**config.mk**
```make
export PLATFORM = ihp-sg13g2
export DESIGN_NAME = mem_arbiter_flat
export DESIGN_NICKNAME = d
export VERILOG_FILES = /design/src/rtl/mem_arbiter_if.sv /design/src/rtl/mem_arbiter.sv /design/src/flat_wrapper.sv
export SDC_FILE = /design/constraint.sdc
export NUM_CORES = 1
export LEC_CHECK = 0
export BUFFER_PORTS_ARGS = -buffer_cell sg13g2_buf_2
export CORE_ASPECT_RATIO = 0.75
export CORE_UTILIZATION = 46
export CTS_CLUSTER_SIZE = 7
export DETAILED_ROUTE_END_ITERATION = 12
export PLACE_DENSITY_LB_ADDON = 0.2
export SYNTH_ARGS = -nofsm -noshare
export SYNTH_HDL_FRONTEND = slang
export SYNTH_SLANG_ARGS = --single-unit
```
**constraint.sdc**
```tcl
create_clock -name clk -period 1.3 [get_ports clk]
set_input_delay 0 -clock clk [delete_from_list [all_inputs] [get_ports clk]]
set_output_delay 0 -clock clk [all_outputs]
set_load 0.01 [all_outputs]
```
**src/rtl/mem_arbiter_if.sv**
```systemverilog
// Reset bundle for mem_arbiter: one synchronous, active-low reset sampled on clk.
interface reset_if;
    logic rst_n;
    modport sink (input rst_n);
    modport source (output rst_n);
endinterface

```
**src/rtl/mem_arbiter.sv**
```systemverilog
// mem_arbiter: shares one memory port between the I-cache (port 0) and the
// D-cache (port 1). One transaction at a time, round-robin on contention, the
// grant is held from accept through response.
// Optional watchdog: define MEM_ARB_TIMEOUT_EN to abort a hung memory exchange
// after TIMEOUT_CYCLES cycles in ISSUE/WAIT and raise a sticky timeout_err.
module mem_arbiter #(
    parameter int XLEN           = 32,
    parameter int TIMEOUT_CYCLES = 255
) (
    input  logic              clk,
    reset_if.sink             rst_if,
    input  logic [1:0]        req_valid,
    output logic [1:0]        req_ready,
    input  logic [1:0]        req_op,
    input  logic [2*XLEN-1:0] req_addr,
    input  logic [2*XLEN-1:0] req_wdata,
    output logic [1:0]        resp_valid,
    output logic [XLEN-1:0]   resp_rdata,
    output logic              mem_valid,
    input  logic              mem_ready,
    output logic              mem_op,
    output logic [XLEN-1:0]   mem_addr,
    output logic [XLEN-1:0]   mem_wdata,
    input  logic              mem_resp_valid,
    input  logic [XLEN-1:0]   mem_rdata,
    output logic              grant_id,
    output logic              timeout_err
);

    typedef enum logic [1:0] {IDLE, ISSUE, WAIT, RESP} state_t;

    typedef struct packed {
        logic            op;
        logic [XLEN-1:0] addr;
        logic [XLEN-1:0] wdata;
    } mem_req_t;

    state_t   state_q, state_d;
    mem_req_t req_sel, req_q;
    logic     last_grant;
    logic     winner;
    logic     accept;
    logic     tmo;

    // A request is only taken in IDLE, and never while reset is held, so a
    // requester cannot see an accept pulse that the reset then discards.
    assign accept = rst_if.rst_n && (state_q == IDLE) && (|req_valid);

    // Pick the winner (alternate on contention, else the sole requester) and mux its payload.
    always_comb begin
        winner        = (req_valid == 2'b11) ? ~last_grant : req_valid[1];
        req_sel.op    = winner ? req_op[1]              : req_op[0];
        req_sel.addr  = winner ? req_addr[2*XLEN-1:XLEN]  : req_addr[XLEN-1:0];
        req_sel.wdata = winner ? req_wdata[2*XLEN-1:XLEN] : req_wdata[XLEN-1:0];
    end

    // State register.
    always_ff @(posedge clk) begin
        if (!rst_if.rst_n) state_q <= IDLE;
        else               state_q <= state_d;
    end

    // Next-state logic and the combinational accept pulse.
    always_comb begin
        state_d   = state_q;
        req_ready = 2'b00;
        case (state_q)
            IDLE: begin
                if (accept) begin
                    state_d   = ISSUE;
                    req_ready = winner ? 2'b10 : 2'b01;
                end
            end
            ISSUE: begin
                if (mem_ready) state_d = WAIT;
                else if (tmo)  state_d = RESP;
            end
            WAIT: begin
                if (mem_resp_valid || tmo) state_d = RESP;
            end
            RESP:    state_d = IDLE;
            default: state_d = IDLE;
        endcase
    end

    // Payload capture, downstream request valid and the routed response.
    always_ff @(posedge clk) begin
        if (!rst_if.rst_n) begin
            req_q      <= '0;
            mem_valid  <= 1'b0;
            resp_valid <= 2'b00;
            resp_rdata <= '0;
            grant_id   <= 1'b0;
            last_grant <= 1'b1;
        end else begin
            resp_valid <= 2'b00;
            case (state_q)
                IDLE: begin
                    if (accept) begin
                        req_q      <= req_sel;
                        grant_id   <= winner;
                        last_grant <= winner;
                        mem_valid  <= 1'b1;
                    end
                end
                ISSUE: begin
                    if (mem_ready) begin
                        mem_valid <= 1'b0;
                    end else if (tmo) begin
                        mem_valid  <= 1'b0;
                        resp_rdata <= '0;
                        resp_valid <= grant_id ? 2'b10 : 2'b01;
                    end
                end
                WAIT: begin
                    if (mem_resp_valid) begin
                        // Writes are acknowledged with zero data.
                        resp_rdata <= req_q.op ? '0 : mem_rdata;
                        resp_valid <= grant_id ? 2'b10 : 2'b01;
                    end else if (tmo) begin
                        resp_rdata <= '0;
                        resp_valid <= grant_id ? 2'b10 : 2'b01;
                    end
                end
                default: ;
            endcase
        end
    end

    assign mem_op    = req_q.op;
    assign mem_addr  = req_q.addr;
    assign mem_wdata = req_q.wdata;

`ifdef MEM_ARB_TIMEOUT_EN
    localparam logic [15:0] WD_LAST = 16'(TIMEOUT_CYCLES - 1);

    logic [15:0] wd_cnt;
    logic        busy;

    // The watchdog fires on the TIMEOUT_CYCLES-th cycle spent in ISSUE/WAIT,
    // unless memory completes the current phase in that same cycle.
    assign busy = (state_q == ISSUE) || (state_q == WAIT);
    assign tmo  = busy && (wd_cnt == WD_LAST)
                  && !((state_q == ISSUE) && mem_ready)
                  && !((state_q == WAIT) && mem_resp_valid);

    // Watchdog counter and sticky error flag.
    always_ff @(posedge clk) begin
        if (!rst_if.rst_n) begin
            wd_cnt      <= '0;
            timeout_err <= 1'b0;
        end else begin
            if (accept)    wd_cnt <= '0;
            else if (busy) wd_cnt <= wd_cnt + 16'd1;
            if (tmo)       timeout_err <= 1'b1;
        end
    end
`else
    logic unused_tmo_cfg;

    assign tmo            = 1'b0;
    assign timeout_err    = 1'b0;
    assign unused_tmo_cfg = ^16'(TIMEOUT_CYCLES);
`endif

endmodule

```
**src/flat_wrapper.sv**
```systemverilog
// flat-port wrapper written by rule: the top's interface ports become plain ports
module mem_arbiter_flat 
#(
    parameter int XLEN           = 32,
    parameter int TIMEOUT_CYCLES = 255
)
  (clk, req_valid, req_ready, req_op, req_addr, req_wdata, resp_valid, resp_rdata, mem_valid, mem_ready, mem_op, mem_addr, mem_wdata, mem_resp_valid, mem_rdata, grant_id, timeout_err, rst_if_rst_n);
  reset_if rst_if_i ();
  input  logic clk;
  input  logic [1:0] req_valid;
  output logic [1:0] req_ready;
  input  logic [1:0] req_op;
  input  logic [2*XLEN-1:0] req_addr;
  input  logic [2*XLEN-1:0] req_wdata;
  output logic [1:0] resp_valid;
  output logic [XLEN-1:0] resp_rdata;
  output logic mem_valid;
  input  logic mem_ready;
  output logic mem_op;
  output logic [XLEN-1:0] mem_addr;
  output logic [XLEN-1:0] mem_wdata;
  input  logic mem_resp_valid;
  input  logic [XLEN-1:0] mem_rdata;
  output logic grant_id;
  output logic timeout_err;
  input wire logic [$bits(rst_if_i.rst_n)-1:0] rst_if_rst_n;
  assign rst_if_i.rst_n = rst_if_rst_n;
  mem_arbiter #(.XLEN(XLEN), .TIMEOUT_CYCLES(TIMEOUT_CYCLES)) u_core (.clk(clk), .rst_if(rst_if_i), .req_valid(req_valid), .req_ready(req_ready), .req_op(req_op), .req_addr(req_addr), .req_wdata(req_wdata), .resp_valid(resp_valid), .resp_rdata(resp_rdata), .mem_valid(mem_valid), .mem_ready(mem_ready), .mem_op(mem_op), .mem_addr(mem_addr), .mem_wdata(mem_wdata), .mem_resp_valid(mem_resp_valid), .mem_rdata(mem_rdata), .grant_id(grant_id), .timeout_err(timeout_err));
endmodule
```
After elaboration in Yosys (flattened, before gate mapping)
Cells that the tools add are included.

Equal/unequal tests: 7. Muxes and demuxes: 17. Bitwise logic cells: 1. Reductions and logical operators: 10.

Operators by type and width (number): 2-to-1 mux 32 bit (4); 2-to-1 mux 2 bit (7); AND reduction 3 bit (3); one-hot mux 2 bit (4 select lines) (1); == test 2 bit, second input constant (3); 2-to-1 mux 1 bit (4); inequality test 2 bit, second input constant (2); AND reduction 2 bit (2); == test 2 x 1 -> 1 bit, second input constant (1); logical AND 1 bit (2); logical NOT 2 bit (1); inequality test 2 x 1 -> 1 bit, second input constant (1); one-hot mux 1 bit (2 select lines) (1); nonzero test 2 bit (1); OR reduction 2 bit (1); NOT 1 bit (1).

Register bits after elaboration: 104. Input port bits: 168.

Depth between registers and ports, before layout
Gate-level depths: netlist (run 1).

Word-level depth: 5. Depth in mapped cells: 7. Mapped depth without buffers: 4.

Worst setup path before layout (run 1)
Ideal clock, no wire load.

Kind: register -> register. From: reg u_core.state_q[0]. To: reg u_core.req_q (netlist bit u_core.mem_wdata[10]). Library setup time: 117 ps. Arrival: 815 ps. Path slack: 368 ps. Stages on the path, launching flop included: 8. Path through: dfrbpq_1 -> nor2_2 -> and4_1 -> buf_2 -> buf_8 -> buf_8 -> a22oi_1 -> nand2_1.

Word-level cells in the longest chain between the ends: 4.

RTL lines: start, declared (RTL line mem_arbiter.sv:38) `state_t state_q, state_d;`; start signal, assigned (RTL line mem_arbiter.sv:60) `else state_q <= state_d;`; logical NOT 2 bit (*) (RTL line mem_arbiter.sv:47, mem_arbiter.sv:97); logical AND 1 bit (2 in series) (RTL line mem_arbiter.sv:47) `assign accept = rst_if.rst_n && (state_q == IDLE) && (|req_valid);`; AND reduction 2 bit (no line) (*); end signal, assigned (RTL line mem_arbiter.sv:100) `req_q <= req_sel;`; end, declared (RTL line mem_arbiter.sv:39) `mem_req_t req_sel, req_q;`.

Every way passes the cells marked *; elsewhere a longest branch is shown, timed or not. A chain may end at the register's enable or synchronous reset.

Final worst setup path (run 1)
From: reg u_core.state_q[0]. To: reg u_core.req_q (netlist bit u_core.mem_addr[0]).

The elaborated chain is that of the path after synthesis.

==> summary.txt, run 1 <==
Place
  • Placed Instances: 849
  • RD Place Congestion: 0.627
  • DP Area: 0.0113 mm²
  • I/O Buffers: 270
  • Dpl hpwl: 18200 µm
  • DP Worst Slack: 0.0493 ns

STA
  • Min Clock Period, post-route: 1.25 ns
  • Fin. Hold Viols: 0
  • Slew margin rel.: 0.925
  • Final setup TNS: 0 ns
  • Final Skew: 0.00512 ns
  • Final WS setup: 0.0524 ns
  • Setup violators final: 0
  • Max-fanout violation count: 1
  • Final Cycle Share: 0.960
  • Slew @ Worst Pin: 0.189 ns
  • Slew Limit Fails: 0
  • Fmax: 802 MHz

Power
  • Sequential Power Share: 0.543
  • Clock power frac: 0.322
  • Peak VDD IR: 12300 µV
  • Overall power: 8.73 mW
  • Combinational Power Share: 0.135
  • Leak: 327 nW
  • Internal power: 7.15 mW
  • Sw frac: 0.181
  • P_sw: 1.58 mW
  • Pwr/cell area: 586 mW/mm²

Run
  • Max cap viols: 0

Routing
  • Initial detailed-routing violation count: 540
  • DRC: 0
  • Routed WL per cell: 30.0 µm
  • Post-Route WL: 31300 µm
  • Avg Vias per Cell: 5.51
  • Via count: 5738
  • Antenna viol nets, final: 0
  • DR pass1 iterations: 5

Yosys
  • Yosys warning count: 1
  • Syn avg cell area: 17.9 µm²
  • Sequential share of the synthesized area: 0.623
  • Syn Std Cell Area: 0.00818 mm²
  • Seq cells post-synth: 104
  • Yosys cell types: 22
  • Post-Syn Instances: 458

Die
  • Tapcells: 0
  • Die footprint: 0.0284 mm²
  • Starting Density: 0.470
  • Site Rows: 30
  • Core box area: 0.0174 mm²
  • Die W: 189 µm
  • I/O Pins: 272
  • Vert. Die Dim: 150 µm

Finish
  • Layout cell share with drive strength beyond 1: 0.297
  • Commonest non-fill, non-tap cell in the layout: buf_2
  • Area grow syn2layout: 82.0%
  • Fin nets: 1203
  • # fillers: 547
  • Most frequent cells in the layout: 282 x buf_2, 166 x dlygate4sd3_1, 164 x nand2_1
  • Layout Cells excl Fill: 1041
  • ANT cells: 0
  • Post-route cell area: 0.0149 mm²

Clock network
  • CTS tree: built
  • Total CTS buffers: 17
  • Clock sink count: 104
  • Clock Path Buffers: 2
  • Worst-path clk slew: 0.03 ns
  • H-tree levels: 4
  • CTS Root Cell: buf_8
  • Skew-Pair Late Insertion Delay: 0.30 ns

Worst setup path
  • CP cell instances: nor2_2, and4_2, buf_2, buf_8, buf_1, a22oi_1, nand2_1
  • WP data arrival: 1.42 ns
  • Delay-heaviest family, CP: simple AND/OR/NAND/NOR gates
  • Critical path peak fanout: 8
  • WP data required: 1.47 ns
  • Slowest-stage cell, CP: dfrbpq_2
  • Critical path's largest stage delay: 0.21 ns
  • Buffers & Inverters on Critical Path: 3
  • Crit end category: flip-flop
  • WS Path Type: reg -> reg
  • Setup crit start kind: flip-flop

Global route
  • Pin count of the biggest net entering global routing: 17
  • Number of global-route vias before repair: 5631
  • Grt ovf: 0
  • First-pass GRT wire length: 45000 µm
  • Initial antenna violation count: 0
  • Total track usage: 0.145

Status
  • Status: finished with violations
  • Failing checks: fanout limit

Worst hold path
  • Worst hold path class: in -> reg
## kinds of logic after synthesis
group | after synthesis | synth area share
flops | 104 | 0.623
other cells | 2 | 0.00177
compound gates | 108 | 0.134
simple gates | 178 | 0.163
buf+inv | 66 | 0.0783
## flip-flops by register name, indices dropped and copies added (netlist names)
signal             flops
u_core.mem_valid       1
u_core.mem_op          1
u_core.resp_valid      2
u_core.mem_wdata      32
u_core.resp_rdata     32
u_core.last_grant      1
u_core.mem_addr       32
u_core.state_q         2
u_core.grant_id        1
## cell usage after synthesis
| cell | n | area share |
|---|---|---|
| a21oi_1 | 8 | 0.0089 |
| nor2_2 | 1 | 0.0013 |
| buf_1 | 6 | 0.0053 |
| nand2b_1 | 1 | 0.0011 |
| nand2_1 | 164 | 0.15 |
| o21ai_1 | 34 | 0.038 |
| buf_8 | 12 | 0.035 |
| buf_4 | 1 | 0.0018 |
| tiehi | 1 | 0.00089 |
| nand3_1 | 1 | 0.0011 |
| a22oi_1 | 65 | 0.086 |
| dfrbpq_1 | 104 | 0.62 |
| a21o_1 | 1 | 0.0016 |
| nor2b_2 | 1 | 0.0016 |
| tielo | 1 | 0.00089 |
| inv_1 | 35 | 0.023 |
| and3_1 | 1 | 0.0016 |
| buf_2 | 12 | 0.013 |
| nor2b_1 | 1 | 0.0011 |
| nor2_1 | 4 | 0.0035 |
| and4_1 | 2 | 0.0035 |
| or2_1 | 2 | 0.0022 |
## power groups by stage
| stage | combinational (mW) | sequential, mW | clock (mW) |
|---|---|---|---|
| 2_1_floorplan | 0.291 | 4.79 | 0 |
| 3_3_place_gp | 0.752 | 4.75 | 0 |
| 3_5_place_dp | 0.771 | 4.77 | 0 |
| 4_1_cts | 1.09 | 4.73 | 2.82 |
| 5_1_grt | 1.24 | 4.75 | 2.95 |
| 6_report | 1.18 | 4.74 | 2.81 |
## stage by stage
| step | utilization | hold WS, ns |
|---|---|---|
| 2_1_floorplan | - | 0.0654 |
| 3_3_place_gp | 0.651 | 0.165 |
| 3_5_place_dp | 0.651 | 0.179 |
| 4_1_cts | 0.853 | 0.0106 |
| 5_1_grt | 0.855 | 0.0267 |
| 6_report | 0.855 | 0.0172 |
## tightest hold or removal path: cells and delay by family
family | cells | cell delay [ns]
AND/OR/NAND/NOR | 2 | 0.13
buffers and inverters | 1 | 0.06
AO/OA/AOI/OAI | 1 | 0.09
## routing by layer
metal / track usage / vias up / wire length, µm
Metal3: 0.190 / 334 / 12000
Metal4: 0.0168 / 2 / 2450
Metal1: - / 2662 / -
Metal5: 0 / - / 6
Metal2: 0.407 / 2740 / 16800
## final timing paths
kind                                 startpoint                                  to  slack [ns]  cells after the start
max              u_core.state_q[0]$_SDFFE_PN0P_     u_core.mem_addr[0]$_SDFFE_PN0P_        0.05                      7
min                                   mem_ready      u_core.state_q[1]$_SDFFE_PN0P_        0.02                      4
max reg2reg      u_core.state_q[0]$_SDFFE_PN0P_     u_core.mem_addr[0]$_SDFFE_PN0P_        0.05                      7
min reg2reg  u_core.resp_rdata[19]$_SDFFE_PN0P_  u_core.resp_rdata[19]$_SDFFE_PN0P_        0.28                      2
## layout make-up
class	instances	area, µm²	area share
repair buffers	486	5610	0.377
flip-flops and latches	104	5100	0.342
multi-input cells	286	2440	0.164
tie cells	105	762	0.0512
clock buffers	17	749	0.0503
inverters	35	191	0.0128
clock inverters	8	43.5	0.00292
## timing repair
action | CTS | global route
gates resized for setup | 2 | 11
endpoints found under the hold margin | 103 | 0
hold buffers | 166 | 0
cloned | 0 | 0
setup endpoints to repair | 1 | 58
pin swaps | 1 | 1
setup buffers | 1 | 0
Power figures use the tool's default switching activity.
==> run 2, diff against run 1 <==
GPL_TIMING_DRIVEN = 1   (was default)
PLACE_DENSITY = 0.83   (was default)
PLACE_DENSITY_LB_ADDON = default   (was 0.2)
==> run 2 against run 1 <==
Compared with the run above:
- the run still ends with fanout limit unresolved
- via count is 1.9% higher
- clock skew is 0.016 ns higher
- sequential share of layout area hardly changed
- final area stayed put
- die area stayed put
- clock-buffer cell count stayed put
- routed wire length is 0.89% higher
- sequential power hardly changed
- critical path type unchanged
- critical endpoint is now u_core.mem_addr[28]$_SDFFE_PN0P_
- highest routed layer unchanged
==> summary.txt, run 2 (same netlist as run 1, synthesis figures left out) <==
Status
  • Status: finished with violations
  • Failing checks: fanout limit

Die
  • Vert. Die Dim: 150 µm
  • Site Rows: 30
  • Core box area: 0.0174 mm²
  • I/O Pins: 272
  • Tapcells: 0
  • Die footprint: 0.0284 mm²
  • Starting Density: 0.470
  • Die W: 189 µm

STA
  • Setup violators final: 0
  • Final Skew: 0.0210 ns
  • Min Clock Period, post-route: 1.25 ns
  • Slew margin rel.: 0.851
  • Slew @ Worst Pin: 0.372 ns
  • Max-fanout violation count: 1
  • Fmax: 800 MHz
  • Final Cycle Share: 0.961
  • Slew Limit Fails: 0
  • RSZ-0062 raised after global routing: true
  • Final WS setup: 0.0502 ns
  • Fin. Hold Viols: 0

Worst setup path
  • Critical path peak fanout: 8
  • Setup crit start kind: flip-flop
  • WP data arrival: 1.44 ns
  • Crit end category: flip-flop
  • WS Path Type: reg -> reg
  • WP data required: 1.49 ns

Power
  • Leak: 323 nW
  • Sw frac: 0.180
  • Pwr/cell area: 585 mW/mm²
  • Peak VDD IR: 14800 µV
  • Overall power: 8.72 mW
  • Clock power frac: 0.323
  • P_sw: 1.57 mW
  • Sequential Power Share: 0.543
  • Internal power: 7.15 mW
  • Combinational Power Share: 0.134

Clock network
  • Skew-Pair Late Insertion Delay: 0.31 ns
  • Total CTS buffers: 17
  • Clock Path Buffers: 2
  • Worst-path clk slew: 0.03 ns
  • CTS Root Cell: buf_8
  • CTS tree: built
  • H-tree levels: 4
  • Clock sink count: 104

Routing
  • DRC: 0
  • Via count: 5849
  • Routed WL per cell: 30.2 µm
  • Avg Vias per Cell: 5.61
  • Antenna viol nets, final: 0
  • DR pass1 iterations: 5
  • Initial detailed-routing violation count: 605
  • Post-Route WL: 31500 µm

Finish
  • Most frequent cells in the layout: 283 x buf_2, 167 x dlygate4sd3_1, 164 x nand2_1
  • Area grow syn2layout: 82.0%
  • Fin nets: 1205
  • Sequential Area: 0.00509 mm²
  • Post-route cell area: 0.0149 mm²
  • Commonest non-fill, non-tap cell in the layout: buf_2
  • Layout Cells excl Fill: 1043
  • # fillers: 555
  • Layout cell share with drive strength beyond 1: 0.293
  • ANT cells: 0
  • Area of the multi-input gates: 0.00243 mm²

Global route
  • Number of global-route vias before repair: 5677
  • Total track usage: 0.147
  • First-pass GRT wire length: 45500 µm
  • Pin count of the biggest net entering global routing: 17
  • Grt ovf: 0
  • Initial antenna violation count: 0

Place
  • Placed Instances: 848
  • DP Worst Slack: 0.101 ns
  • RD Place Congestion: 0.598
  • Dpl hpwl: 18400 µm
  • DP Area: 0.0113 mm²
  • I/O Buffers: 270

Run
  • Max cap viols: 0

Worst hold path
  • Worst hold path class: in -> reg
==> run 2: cell types whose count changed in the layout (fill, tap and decap cells not counted), sizes merged <==
cell	change
dlygate4sd3	+1
buf	+1
==> run 2: power groups by stage <==
stage	combinational (mW)	sequential [mW]	clock, mW
after floorplan	0.291	4.79	0
after global placement	0.744	4.75	0
after detailed placement	0.764	4.76	0
after CTS	1.08	4.73	2.83
after global routing	1.24	4.75	2.97
final	1.17	4.74	2.81
==> run 2: layer usage <==
metal / up-vias / global-route usage / routed length [µm]
Metal5: - / 0 / 50
Metal4: 8 / 0.0251 / 3470
Metal3: 442 / 0.181 / 11400
Metal2: 2737 / 0.422 / 16700
Metal1: 2662 / - / -
==> run 2: worst paths after layout <==
| kind | to | cells past startpoint | slack (ns) | from |
|---|---|---|---|---|
| worst max register to register | u_core.mem_addr[28]$_SDFFE_PN0P_ | 7 | 0.05 | u_core.state_q[0]$_SDFFE_PN0P_ |
| worst min-delay path | u_core.mem_valid$_SDFFE_PN0P_ | 4 | 0.05 | req_valid[1] |
| worst min register to register | u_core.resp_rdata[5]$_SDFFE_PN0P_ | 2 | 0.28 | u_core.resp_rdata[5]$_SDFFE_PN0P_ |
| worst max-delay path | u_core.mem_addr[28]$_SDFFE_PN0P_ | 7 | 0.05 | u_core.state_q[0]$_SDFFE_PN0P_ |
==> run 2: metrics by stage <==
step | util | hold slack, ns | TNS [ns]
floorplan | - | 0.0654 | 0
global placement | 0.651 | 0.162 | 0
detailed placement | 0.651 | 0.169 | 0
CTS | 0.853 | 0.0271 | 0
global route | 0.855 | 0.0556 | -0.0716
finish | 0.855 | 0.0510 | 0
==> run 2: area by class of cell <==
| type | instances | share of cell area |
|---|---|---|
| clock inverters | 8 | 0.00292 |
| repair buffers | 488 | 0.377 |
| multi-input cells | 286 | 0.163 |
| tie cells | 105 | 0.0512 |
| flip-flops and latches | 104 | 0.342 |
| clock buffers | 17 | 0.0503 |
| inverters | 35 | 0.0128 |
==> run 2: what timing repair did <==
action                                 CTS  global route
resized for setup                        2             3
setup endpoints to repair                1            21
pin swaps                                0             2
endpoints found under the hold margin  103             0
setup buffers                            0             3
hold buffers                           167             0
==> run 2: worst max-delay path: stages (launching register included) <==
cell,delay [ns]
dfrbpq_1,0.23
nor2_2,0.11
and4_1,0.22
buf_8,0.11
buf_8,0.08
buf_1,0.17
a22oi_1,0.15
nand2_1,0.05
==> run 3, diff against run 2 <==
CTS_BUF_LIST = sg13g2_buf_16   (was default)
==> run 3 against run 2 <==
Compared with the run above:
- the run still ends with fanout limit unresolved
- critical path depth decreased by 1
- highest routed layer unchanged
- sequential power about the same
- clock power hardly changed
- hold slack worse by 0.043 ns
- critical endpoint is now u_core.resp_rdata[20]$_SDFFE_PN0P_
- global-route usage shrank 0.91 points
- final area decreased by 1.7%
==> summary.txt, run 3 (same netlist as run 1, synthesis figures left out) <==
Die
  • Die W: 189 µm
  • I/O Pins: 272
  • Tapcells: 0
  • Die footprint: 0.0284 mm²
  • Starting Density: 0.470
  • Site Rows: 30
  • Vert. Die Dim: 150 µm
  • Core box area: 0.0174 mm²

STA
  • Slew @ Worst Pin: 0.193 ns
  • Min Clock Period, post-route: 1.22 ns
  • Final setup TNS: 0 ns
  • Final Skew: 0.00403 ns
  • Max-fanout violation count: 1
  • Fmax: 819 MHz
  • Fin. Hold Viols: 0
  • Final Cycle Share: 0.939
  • Hold slack final: 0.00763 ns
  • RSZ-0062 raised after global routing: true
  • Setup violators final: 0
  • Slew margin rel.: 0.923
  • Slew Limit Fails: 0

Power
  • Overall power: 8.70 mW
  • Sequential Power Share: 0.545
  • Leak: 332 nW
  • Internal power: 7.16 mW
  • Pwr/cell area: 594 mW/mm²
  • Peak VDD IR: 10400 µV
  • Clock power frac: 0.327
  • Sw frac: 0.177
  • Combinational Power Share: 0.128
  • P_sw: 1.54 mW

Finish
  • Commonest non-fill, non-tap cell in the layout: buf_2
  • Sequential Area: 0.00509 mm²
  • Area grow syn2layout: 78.9%
  • ANT cells: 0
  • # fillers: 575
  • Area of the multi-input gates: 0.00244 mm²
  • Fin nets: 1188
  • Util after Layout: 0.840
  • Post-route cell area: 0.0146 mm²
  • Most frequent cells in the layout: 284 x buf_2, 164 x nand2_1, 149 x dlygate4sd3_1
  • Layout cell share with drive strength beyond 1: 0.301

Clock network
  • CTS tree: built
  • CTS Root Cell: buf_16
  • Skew-Pair Late Insertion Delay: 0.21 ns
  • Clock Path Buffers: 2
  • Clock sink count: 104
  • H-tree levels: 4
  • Total CTS buffers: 17
  • Worst-path clk slew: 0.03 ns

Global route
  • Number of global-route vias before repair: 5563
  • Grt ovf: 0
  • Total track usage: 0.138
  • First-pass GRT wire length: 43100 µm
  • Pin count of the biggest net entering global routing: 17
  • Initial antenna violation count: 0

Routing
  • Antenna viol nets, final: 0
  • Avg Vias per Cell: 5.48
  • Via count: 5627
  • DRC: 0
  • Routed WL per cell: 29.2 µm
  • Post-Route WL: 29900 µm
  • Initial detailed-routing violation count: 543
  • DR pass1 iterations: 4

Place
  • DP Area: 0.0113 mm²
  • Dpl hpwl: 18400 µm
  • I/O Buffers: 270
  • RD Place Congestion: 0.598

Worst hold path
  • Worst hold path class: in -> reg

Worst setup path
  • CP cell instances: nor2b_2, nand3_1, or2_1, buf_4, buf_1, o21ai_1
  • Crit end category: flip-flop
  • WS Path Type: reg -> reg
  • Critical path's largest stage delay: 0.21 ns
  • WP data required: 1.37 ns
  • Setup crit start kind: flip-flop
  • Slowest-stage cell, CP: dfrbpq_1
  • WP data arrival: 1.29 ns
  • Critical path peak fanout: 8

Status
  • Status: finished with violations
  • Failing checks: fanout limit

Run
  • Max cap viols: 0
## run 3: layer usage
| layer | global-route usage | up-vias | wire (µm) |
|---|---|---|---|
| Metal1 | - | 2628 | - |
| Metal2 | 0.390 | 2644 | 16200 |
| Metal3 | 0.176 | 351 | 11000 |
| Metal4 | 0.0207 | 4 | 2680 |
| Metal5 | 0 | - | 4 |
## run 3: critical path, delay by kind of cell, from the launching register on
kind                   cells  cell delay, ns
buffers and inverters      2            0.23
AND/OR/NAND/NOR            3            0.52
flip-flops                 1            0.21
AO/OA/AOI/OAI              1            0.13
## run 3: path summary, 6_finish.rpt
check	startpoint	end	slack (ns)	depth (start not counted)
worst max register to register	u_core.state_q[1]$_SDFFE_PN0P_	u_core.resp_rdata[20]$_SDFFE_PN0P_	0.08	6
worst min-delay path	req_addr[44]	u_core.mem_addr[12]$_SDFFE_PN0P_	0.008	3
worst max-delay path	u_core.state_q[1]$_SDFFE_PN0P_	u_core.resp_rdata[20]$_SDFFE_PN0P_	0.08	6
worst min register to register	u_core.resp_rdata[5]$_SDFFE_PN0P_	u_core.resp_rdata[5]$_SDFFE_PN0P_	0.28	2
## run 3: layout make-up
cell class,count,area share
Tie cell,105,0.0521
Sequential cell,104,0.348
Timing Repair Buffer,471,0.365
Clock buffer,17,0.0527
Inverter,35,0.0130
Clock inverter,8,0.00297
Multi-Input combinational cell,286,0.166
## run 3: what timing repair did
action | 4_1_cts | 5_1_grt
hold buffers | 148 | 1
setup endpoints to repair | 0 | 35
gates resized for setup | 0 | 9
hold endpoints to repair | 98 | 1
setup buffers | 0 | 4
## run 3: power by group through the flow
stage / combinational (mW) / clock (mW) / sequential, mW
after CTS: 1.05 / 2.87 / 4.73
after global placement: 0.744 / 0 / 4.75
final: 1.12 / 2.84 / 4.74
after floorplan: 0.291 / 0 / 4.79
after global routing: 1.20 / 2.99 / 4.75
after detailed placement: 0.764 / 0 / 4.76
## run 3: metrics by stage
stage	std cells	setup WS (ns)
floorplan	561	0.368
global placement	848	0.169
detailed placement	848	0.101
CTS	1021	0.0363
global route	1026	-0.0394
finish	1026	0.0788
